==> src/rtl/rf_write_arbiter.sv <==
// rf_write_arbiter: shares the regfile write port between CPU writeback and two buffered I/O ports
module rf_write_arbiter #(
  parameter int WIDTH   = 8,
  parameter int AWIDTH  = 4,
  parameter int MAXWAIT = 4
) (
  input  logic              clk,
  input  logic              reset,
  input  logic              cpu_we,
  input  logic [AWIDTH-1:0] cpu_wa,
  input  logic [WIDTH-1:0]  cpu_wd,
  input  logic              io0_valid,
  input  logic [AWIDTH-1:0] io0_wa,
  input  logic [WIDTH-1:0]  io0_wd,
  output logic              io0_ack,
  input  logic              io1_valid,
  input  logic [AWIDTH-1:0] io1_wa,
  input  logic [WIDTH-1:0]  io1_wd,
  output logic              io1_ack,
  output logic              we3,
  output logic [AWIDTH-1:0] wa3,
  output logic [WIDTH-1:0]  wd3,
  output logic              pc_enable,
  output logic              io0_pending,
  output logic              io1_pending
);
  localparam int CNTW = $clog2(MAXWAIT + 1);
  logic [1:0] full, ack, valid, starve, g;
  logic [AWIDTH-1:0] addr [2];
  logic [WIDTH-1:0] data [2];
  logic [CNTW-1:0] wt [2];
  logic [AWIDTH-1:0] in_wa [2];
  logic [WIDTH-1:0] in_wd [2];
  logic rr, stall, io_grant, gport;
  assign valid = {io1_valid, io0_valid};
  assign in_wa[0] = io0_wa;
  assign in_wa[1] = io1_wa;
  assign in_wd[0] = io0_wd;
  assign in_wd[1] = io1_wd;
  assign io0_ack = ack[0] && !reset;
  assign io1_ack = ack[1] && !reset;
  assign io0_pending = full[0] && !reset;
  assign io1_pending = full[1] && !reset;
  // A starved entry outranks the CPU; otherwise I/O only fills idle CPU cycles
  always_comb begin
    starve[0] = full[0] && wt[0] == CNTW'(MAXWAIT);
    starve[1] = full[1] && wt[1] == CNTW'(MAXWAIT);
    stall = |starve;
    io_grant = stall || (!cpu_we && |full);
    gport = stall ? ((&starve) ? rr : starve[1]) : ((&full) ? rr : full[1]);
    g = io_grant ? (gport ? 2'b10 : 2'b01) : 2'b00;
    wa3 = io_grant ? addr[gport] : cpu_wa;
    wd3 = io_grant ? data[gport] : cpu_wd;
    we3 = !reset && (io_grant || cpu_we) && wa3 != '0;
    pc_enable = reset || !stall;
  end
  always_ff @(posedge clk) begin
    if (reset) begin
      full <= '0;
      ack <= '0;
      rr <= 1'b0;
      wt <= '{default: '0};
    end else begin
      ack <= valid & ~full;
      if (io_grant) rr <= !gport;
      for (int i = 0; i < 2; i++)
        if (valid[i] && !full[i]) begin
          full[i] <= 1'b1;
          addr[i] <= in_wa[i];
          data[i] <= in_wd[i];
          wt[i] <= '0;
        end else if (g[i]) full[i] <= 1'b0;
        else if (full[i] && wt[i] != CNTW'(MAXWAIT)) wt[i] <= wt[i] + CNTW'(1);
    end
  end
endmodule

==> config.mk <==
export PLATFORM = asap7
export DESIGN_NAME = rf_write_arbiter
export DESIGN_NICKNAME = d
export VERILOG_FILES = /design/src/rtl/rf_write_arbiter.sv
export SDC_FILE = /design/constraint.sdc
export NUM_CORES = 1
export LEC_CHECK = 0
export ABC_AREA = 0
export BUFFER_PORTS_ARGS = -buffer_cell BUFx2_ASAP7_75t_R
export CAP_MARGIN = 20
export CORE_UTILIZATION = 54
export CORNER = TC
export CTS_BUF_LIST = BUFx8_ASAP7_75t_R
export CTS_CLUSTER_SIZE = 10
export DETAILED_ROUTE_END_ITERATION = 8
export GPL_TIMING_DRIVEN = 0
export PLACE_DENSITY = 0.93
export SETUP_SLACK_MARGIN = 10.0
export SLEW_MARGIN = 20
export SYNTH_ARGS = -nofsm -noshare
export SYNTH_HDL_FRONTEND = slang
export SYNTH_SLANG_ARGS = --single-unit
==> constraint.sdc <==
# times in ps, capacitances in fF
create_clock -name clk -period 409 [get_ports clk]
set_input_delay 81.8 -clock clk [delete_from_list [all_inputs] [get_ports clk]]
set_output_delay 81.8 -clock clk [all_outputs]
set_load 5 [all_outputs]
==> metrics.txt, run 1 <==
synth unique cells=26; worst r2r path cells=9; vias in the first global route=2,010; final total power=306 uW; Post-synth ARST share=0%; Synth area leader=DFFHQNx1; Hold Path Origin=io1_wd[0]; final hold viol count=0; Clock Skew=1.53 ps; Post-Syn Area=25.2 sq um; total negative slack=0 ps; status=finished clean; Via density=6.19; starting density of the core=54.9%; Sw Share=28.4%; num rows=25; Sequential Power Share=43.9%; r2r setup slk=121 ps; Synth Instances=199; Worst R2R End=wt[3]; P per Cell Area=8950 mW/mm^2; core box area=45.9 sq um; fin. max-slew vios=0; Final WS setup=3.21 ps; final wirelength=572 microns; drt drc=0; Buffers on Ports=57; kind of critical path=reg -> out; Layout fillers=218; worst reg2reg startpoint=full[1]; synthesized flop and latch total=35; clk slew on worst S/H paths=15 ps; DRT iter0 DRCs=40; CTS Sinks=35; Top FF cell, synth=DFFHQNx1; Worst-Skew Late Latency=47 ps; kind of start point of the critical path=register; worst endpoint required time=327 ps; Final setup viols=0; hold-fix buffers at CTS=0; Final min period=406 ps; Post-Place Cells=306; sw power=86.8 uW; Worst setup EP type=primary output; class of the worst hold path=in -> reg; first-pass GRT wire length=886 microns; Finished Cell Area=34.2 sq um; synth warn=1; fin cells=329; Worst Hold Path Cells=2; Layout area overhead=35.6%; top cells by area, synth=DFFHQNx1 (40%), NOR2x1 (11%), AO21x1 (10%), AO222x2 (6.9%), INVx1 (6.4%); Seq/Total Area, Yosys=40.5%; Die Wd=8.83 microns; Syn Area/Cell=0.127 sq um; gr ovfl total=0; end of the worst hold path=data[1][0]; CTS max path bufs=2; # Max-Cap Violations=0; H-tree levels=2; most frequent cell after synthesis=INVx1; DR vias=2,035; Max Clock Freq=2.46 GHz; Critical path origin=full[1]; GRT Total Usage=9.16%; Clk network pwr share=28.5%; CTS tree=built; post-synth top area share=40.5%; nets=319; DRT Pass-1 Iters=3; CTS buffer count=5; Logic pwr share=27.6%; DPL Wire Length=415 microns; Routability Congestion=0.523; n_diodes=0; DIE AREA=78.0 sq um; P_leak=30.1 nW; largest net degree at the start of global routing=12; Synth top cells by count=INVx1 (37), DFFHQNx1 (35), NOR2x1 (32); Worst Max-Slew Pin Slew=56.1 ps; CP max FO=5; relative slew slack=82.5%; RSZ-0062 raised after global routing=true; proportion of layout cells with a drive suffix above 1=45.5%; top-level I/O count=59; maximum VDD drop=2250 uV; per-cell routed wire length=1.74 microns; pre-CTS setup slack=22.9 ps; Root Driver=BUFx8; DRT antenna net count=0; CP Data Arrival Time=324 ps; placed instance area=30.8 sq um; syn nets=240; Pint=219 uW; DIE HEIGHT=8.83 microns; crit share post-route=99.2%
[cell type report]
class	count	area (sq um)	share of cell area [%]
buffer	12	1.18	3.46
clock buffer	6	1.05	3.07
clock inverter	2	0.131	0.384
inverter	37	1.68	4.91
multi-input combinational	115	12.3	36.1
sequential	35	10.2	29.9
tap	50	1.46	4.27
timing repair buffer	72	6.12	17.9
[logic make-up (layout without fill, tap and decap cells)]
logic type,Yosys count,after routing,share of synthesized area (%)
compound gates,58,58,27.8
xor+xnor,2,2,1.27
buf+inv,49,129,10.8
flops,35,35,40.5
simple gates,55,55,19.7
[power groups by stage]
stage	clock network, mW	logic (mW)	registers [mW]
detailed placement	0	0.0741	0.137
global placement	0	0.0729	0.137
finish	0.0872	0.0845	0.134
CTS	0.0878	0.0798	0.134
floorplan	0	0.0572	0.136
global route	0.0914	0.0880	0.135
[registers in the layout, indices dropped and copies added, names as in the netlist]
signal  flops
data       16
addr        8
rr          1
ack         2
wt          6
full        2
[per-stage QoR]
step                      hold WS [ps]  utilization [%]
final                             55.4             74.4
after global routing              54.2             74.4
after CTS                         55.4             72.4
after detailed placement          65.6             67.1
after global placement            65.6             67.1
after floorplan                   62.5                -
[worst max-delay path, cell delays in order, from the launching register on]
cell and delay (ps):
DFFHQNx1 53, BUFx6f 24, INVx3 8, AND4x2 44, AOI22x1 24, AND2x4 29
AO222x2 44, OA31x2 28, BUFx6f 21
[worst max-delay path by stage]
stage               depth (start not counted)   to  slack (ps)
floorplan                                   6  we3          53
global placement                            7  we3          26
detailed placement                          7  we3          23
CTS                                         7  we3           3
global route                                8  we3          -5
finish                                      8  we3           3
[routing by layer]
metal / global-route usage [%] / vias up / wire [microns]
M7: 0 / - / 0
M4: 3.57 / 41 / 57
M6: 0 / 0 / 0
M3: 18.6 / 143 / 281
M5: 4.46 / 0 / 39
M2: 18.0 / 1023 / 193
M1: - / 828 / -
[cells in the final DEF, fill, tap and decap left out, types with 3 or more instances in the layout]
master and count:
NOR2x1 32, AND2x2 6, INVx1 34, OR4x1 4, BUFx6f 13, INVx2 3
AO222x2 10, OA21x2 3, BUFx3 16, AOI211x1 5, BUFx8 6, AND3x1 6
BUFx2 55, AO21x1 30, DFFHQNx1 35
[what timing repair did]
item | 4_1_cts | 5_1_grt
endpoints found under the hold margin | 0 | 0
pin swaps | 9 | 4
resized for setup | 17 | 19
endpoints found under the setup margin | 11 | 9
setup buffers | 10 | 5
No activity file was read; power rests on OpenSTA's default activity.
==> run 2, diff against run 1 <==
- CAP_MARGIN: 20 -> default
- PLACE_DENSITY: 0.93 -> default
- PLACE_DENSITY_LB_ADDON: default -> 0.08
- RECOVER_POWER: default -> 50
==> run 2 against run 1 <==
Against the previous run:
- register-to-register slack lost 15 ps
- final area grew 0.30%
- final cell count is 0.61% higher
- clock-buffer cell count down 1
- largest cell class unchanged
- hold slack got worse by 0.25 ps
- sequential power barely moved
- non-clock buffer count grew 2
- clock power fell by 7.1%
- utilization grew 0.22 points
==> metrics.txt, run 2 (synthesized netlist as in run 1, its figures left out) <==
status=finished clean (unchanged); n_diodes=0 (unchanged); num rows=25 (unchanged); top sig layer=M5 (unchanged); top-level I/O count=59 (unchanged); Critical path origin=full[1] (unchanged); # Max-Cap Violations=0 (unchanged); final hold viol count=0 (unchanged); fin. max-slew vios=0 (unchanged); nets=321 (was 319); kind of critical path=reg -> out (unchanged); first-pass GRT wire length=835 microns (was 886 microns); Layout area overhead=36.0% (was 35.6%); DPL Wire Length=387 microns (was 415 microns); Max Clock Freq=2.45 GHz (was 2.46 GHz); Worst setup EP type=primary output (unchanged); CP max FO=6 (was 5); proportion of layout cells with a drive suffix above 1=45.2% (was 45.5%); CP max stage delay=53 ps (about the same); clk slew on worst S/H paths=16 ps (was 15 ps); Most flops, register=data (unchanged); RSZ-0062 raised after global routing=true (unchanged); Layout fillers=248 (was 218); Worst-Skew Late Latency=47 ps (about the same); vias in the first global route=1,927 (was 2,010); CTS max path bufs=2 (unchanged); Post-Place Cells=306 (unchanged); P_leak=30.2 nW (was 30.1 nW); Worst Max-Slew Pin Slew=56.4 ps (was 56.1 ps); delay-heaviest family, CP=compound AO/OA/AOI/OAI gates (unchanged); hold-fix buffers at CTS=0 (unchanged); Root Driver=BUFx8 (unchanged); crit share post-route=99.7% (was 99.2%); kind of start point of the critical path=register (unchanged); Die Wd=8.83 microns (unchanged); DRT Pass-1 Iters=2 (was 3); CTS Sinks=35 (unchanged); Worst path slowest cell=DFFHQNx1 (unchanged); DR vias=2,053 (was 2,035); area taken by multi-input logic gates=12.3 sq um (unchanged); register area=10.2 sq um (unchanged); CTS buffer count=5 (unchanged); final total power=300 uW (was 306 uW); Top Registers=data: 16 flops, addr: 8 flops, wt: 6 flops (unchanged); most frequent cells in the layout=BUFx2 (55), INVx1 (36), DFFHQNx1 (35), NOR2x1 (32), AO21x1 (30) (was BUFx2 (55), DFFHQNx1 (35), INVx1 (34), NOR2x1 (32), AO21x1 (30)); final wirelength=544 microns (was 572 microns); DIE HEIGHT=8.83 microns (unchanged); DRT antenna net count=0 (unchanged); M4 wire length=56 microns (was 57 microns); H-tree levels=2 (unchanged); core box area=45.9 sq um (unchanged); Via density=6.20 (was 6.19); drt drc=0 (unchanged); wl on M2=219 microns (was 193 microns); Clock Skew=1.86 ps (was 1.53 ps); Final min period=408 ps (was 406 ps); crit-path cells=BUFx6f, INVx3, AND4x2, AOI22x1, AND2x4, AO222x2, OA31x2, BUFx6f (unchanged); starting density of the core=54.9% (unchanged); worst reg2reg startpoint=full[1] (unchanged); commonest non-fill, non-tap cell in the layout=BUFx2 (unchanged); Final setup viols=0 (unchanged); CP Data Arrival Time=326 ps (was 324 ps); relative slew slack=82.4% (was 82.5%); worst endpoint required time=327 ps (about the same); per-cell routed wire length=1.64 microns (was 1.74 microns); class of the worst hold path=in -> reg (unchanged); max reg flops=16 (unchanged); GRT Total Usage=8.43% (was 9.16%); largest net degree at the start of global routing=12 (unchanged); Routability Congestion=0.547 (was 0.523); gr ovfl total=0 (unchanged); M3 routed WL=234 microns (was 281 microns); Buffers on Ports=57 (unchanged); P per Cell Area=8740 mW/mm^2 (was 8950 mW/mm^2); fin cells=331 (was 329); Buf+Inv Stages, Crit Path=3 (unchanged); DRT iter0 DRCs=50 (was 40); DIE AREA=78.0 sq um (unchanged); CTS tree=built (unchanged); Hold Path Origin=io0_wd[2] (was io1_wd[0]); maximum VDD drop=2620 uV (was 2250 uV); most used cell, CP=BUFx6f (unchanged)
## run 2: cell types whose count changed in the layout (fill, tap and decap cells not counted), sizes merged
cell / delta
BUF: +1
INV: +1
## run 2: where the power goes
part           internal, mW  switching (mW)
Clock                0.0438          0.0371
Sequential            0.123          0.0105
Combinational        0.0454          0.0396
Total                 0.213          0.0872
## run 2: metal layers
| layer | vias up | GRT usage [%] |
|---|---|---|
| M1 | 832 | - |
| M2 | 1034 | 18.2 |
| M3 | 147 | 15.7 |
| M4 | 40 | 3.83 |
| M5 | 0 | 3.52 |
| M6 | 0 | 0 |
| M7 | - | 0 |
## run 2: per-stage QoR
step	setup TNS (ps)	instance area (sq um)	setup WS, ps	util, %	hold slack (ps)
after CTS	0	33.4	1.60	72.6	55.1
after global placement	0	30.8	25.6	67.1	65.6
final	0	34.3	1.42	74.6	55.1
after detailed placement	0	30.8	24.8	67.1	66.0
after floorplan	0	25.2	53.4	-	62.5
after global routing	-4.77	34.3	-4.77	74.6	54.5
## run 2: path summary, 6_finish.rpt
kind                endpoint  slack [ps]  cells after the start
setup / recovery         we3           1                      8
hold / removal    data[0][2]          55                      2
setup reg to reg       wt[3]         105                     10
hold reg to reg           rr          66                      1
## run 2: area by class of cell
type,count,area share [%]
timing repair buffer,74,18.5
multi-input combinational,115,36.0
inverter,37,4.85
tap,50,4.25
buffer,12,3.45
clock buffer,5,2.55
clock inverter,3,0.553
sequential,35,29.8
## run 2: what timing repair did
action | in CTS | in global routing
pin swaps | 9 | 3
setup buffers | 13 | 3
cloned | 0 | 1
resized for setup | 16 | 22
endpoints found under the setup margin | 11 | 9
==> run 3, diff against run 2 <==
- CORE_UTILIZATION: 54 -> 55
- TNS_END_PERCENT: default -> 100
- clock period: 409 -> 500 ps (I/O delays scaled with it)
==> run 3 against run 2 <==
Against the previous run:
- global-route usage down 0.46 points
- die area fell by 1.4%
- wire length fell by 11%
- highest routed layer unchanged
==> metrics.txt, run 3 (synthesized netlist as in run 1, its figures left out) <==
hold_ws=66.6 ps (was 55.1 ps); Pint=172 uW (was 213 uW); Worst R2R End=wt[3] (unchanged); most used cell, CP=BUFx2 (was BUFx6f); M3 routed WL=197 microns (was 234 microns); M4 wire length=46 microns (was 56 microns); Root Driver=BUFx8 (unchanged); DPL Wire Length=391 microns (was 387 microns); Critical path origin=full[1] (unchanged); proportion of layout cells with a drive suffix above 1=40.7% (was 45.2%); class of the worst hold path=reg -> reg (was in -> reg); P_leak=25.4 nW (was 30.2 nW); CTS resizes=0 (was 16); Most flops, register=data (unchanged); DIE HEIGHT=8.77 microns (was 8.83 microns); final wirelength=482 microns (was 544 microns); CTS buffer count=5 (unchanged); Max Clock Freq=2.16 GHz; kind of start point of the critical path=register (unchanged); fin. max-slew vios=0 (unchanged); Buf+Inv Stages, Crit Path=4 (was 3); largest net degree at the start of global routing=11 (was 12); final hold viol count=0 (unchanged); hold-fix buffers at CTS=0 (unchanged); DR vias=1,905 (was 2,053); commonest non-fill, non-tap cell in the layout=BUFx2 (unchanged); gr ovfl total=0 (unchanged); wl on M2=196 microns (was 219 microns); r2r setup slk=189 ps (was 105 ps); pre-CTS setup slack=89.4 ps (was 24.8 ps); total negative slack=0 ps (unchanged); maximum VDD drop=1860 uV (was 2620 uV); Buffers on Ports=57 (unchanged); delay-heaviest family, CP=buffers and inverters (was compound AO/OA/AOI/OAI gates); Worst Max-Slew Pin Slew=55.7 ps (was 56.4 ps); top-level I/O count=59 (unchanged); Final setup viols=0 (unchanged); worst r2r path cells=8 (was 10); max reg flops=16 (unchanged); Worst-Skew Late Latency=46 ps (was 47 ps); most frequent cells in the layout=BUFx2 (68), INVx1 (37), DFFHQNx1 (35), NOR2x1 (32), AO21x1 (30) (was BUFx2 (55), INVx1 (36), DFFHQNx1 (35), NOR2x1 (32), AO21x1 (30)); CTS max path bufs=2 (unchanged); Worst path slowest cell=AND4x1 (was DFFHQNx1); RSZ-0062 raised after global routing=false (was true); Critical Path Sink=wd3[7] (was we3); post-CTS setup buffers=0 (was 13); relative slew slack=82.6% (was 82.4%); num rows=24 (was 25); starting density of the core=58.1% (was 54.9%); instance count on the critical path=8 (unchanged); H-tree levels=2 (unchanged); DIE AREA=76.9 sq um (was 78.0 sq um); Die Wd=8.77 microns (was 8.83 microns); Logic pwr share=25.1% (was 28.3%); DRT iter0 DRCs=59 (was 50); Routability Congestion=0.525 (was 0.547); CP max stage delay=49 ps (was 53 ps); top sig layer=M5 (unchanged); GRT Total Usage=7.97% (was 8.43%); crit share post-route=92.4%; Clock Skew=1.68 ps (was 1.86 ps); core box area=43.4 sq um (was 45.9 sq um); Final min period=462 ps; per-cell routed wire length=1.55 microns (was 1.64 microns); crit-path cells=BUFx2, INVx1, AND4x1, AOI22x1, AND2x2, BUFx2, AO222x2, BUFx2 (was BUFx6f, INVx3, AND4x2, AOI22x1, AND2x4, AO222x2, OA31x2, BUFx6f); CTS tree=built (unchanged); n_diodes=0 (unchanged); worst reg2reg startpoint=full[1] (unchanged); status=finished clean (unchanged); DRT antenna net count=0 (unchanged); nets=304 (was 321); kind of critical path=reg -> out (unchanged); DRT Pass-1 Iters=3 (was 2); Layout area overhead=25.8% (was 36.0%); P per Cell Area=7490 mW/mm^2 (was 8740 mW/mm^2); Final WS setup=38.0 ps (was 1.42 ps); Worst setup EP type=primary output (unchanged); Sequential Power Share=46.2% (was 44.6%); final total power=238 uW (was 300 uW); worst endpoint required time=400 ps (was 327 ps); first-pass GRT wire length=780 microns (was 835 microns); Sw Share=27.5% (was 29.1%); sw power=65.4 uW (was 87.2 uW); Via density=6.13 (was 6.20); Clk network pwr share=28.6% (was 27.0%); vias in the first global route=1,799 (was 1,927); clk slew on worst S/H paths=14 ps (was 16 ps); Top Registers=data: 16 flops, addr: 8 flops, wt: 6 flops (unchanged); # Max-Cap Violations=0 (unchanged); CP Data Arrival Time=362 ps (was 326 ps); drt drc=0 (unchanged); CP max FO=10 (was 6); CTS Sinks=35 (unchanged)
## run 3: per-stage QoR
step	utilization, %	std cells	area (sq um)
floorplan	-	199	25.2
global placement	70.9	304	30.8
detailed placement	70.9	304	30.8
CTS	73.5	311	31.9
global route	73.1	311	31.7
finish	73.1	311	31.7
## run 3: worst min-delay path by stage
stage	to	cells after the start	slack [ps]	start
after global routing	rr	1	71	rr
after detailed placement	rr	1	66	rr
after global placement	rr	1	65	rr
after floorplan	rr	1	62	rr
after CTS	rr	1	67	rr
final	rr	1	67	rr
## run 3: layout make-up
cell class,count,area [sq um]
Fill cell,250,11.7
Sequential cell,35,10.2
Buffer,12,0.948
Timing Repair Buffer,57,4.16
Multi-Input combinational cell,115,12.3
Clock inverter,1,0.0583
Clock buffer,6,1.05
Inverter,37,1.62
Tap cell,48,1.40
## run 3: metal layers
metal	vias to the layer above	GRT usage, %
M7	-	0
M5	0	4.49
M2	959	17.7
M1	797	-
M6	0	0
M3	106	13.6
M4	43	3.65
## run 3: power by group through the flow
| stage | registers [mW] | clock network [mW] | logic (mW) |
|---|---|---|---|
| CTS | 0.110 | 0.0690 | 0.0605 |
| detailed placement | 0.112 | 0 | 0.0603 |
| finish | 0.110 | 0.0681 | 0.0597 |
| floorplan | 0.111 | 0 | 0.0468 |
| global placement | 0.112 | 0 | 0.0600 |
| global route | 0.110 | 0.0718 | 0.0624 |
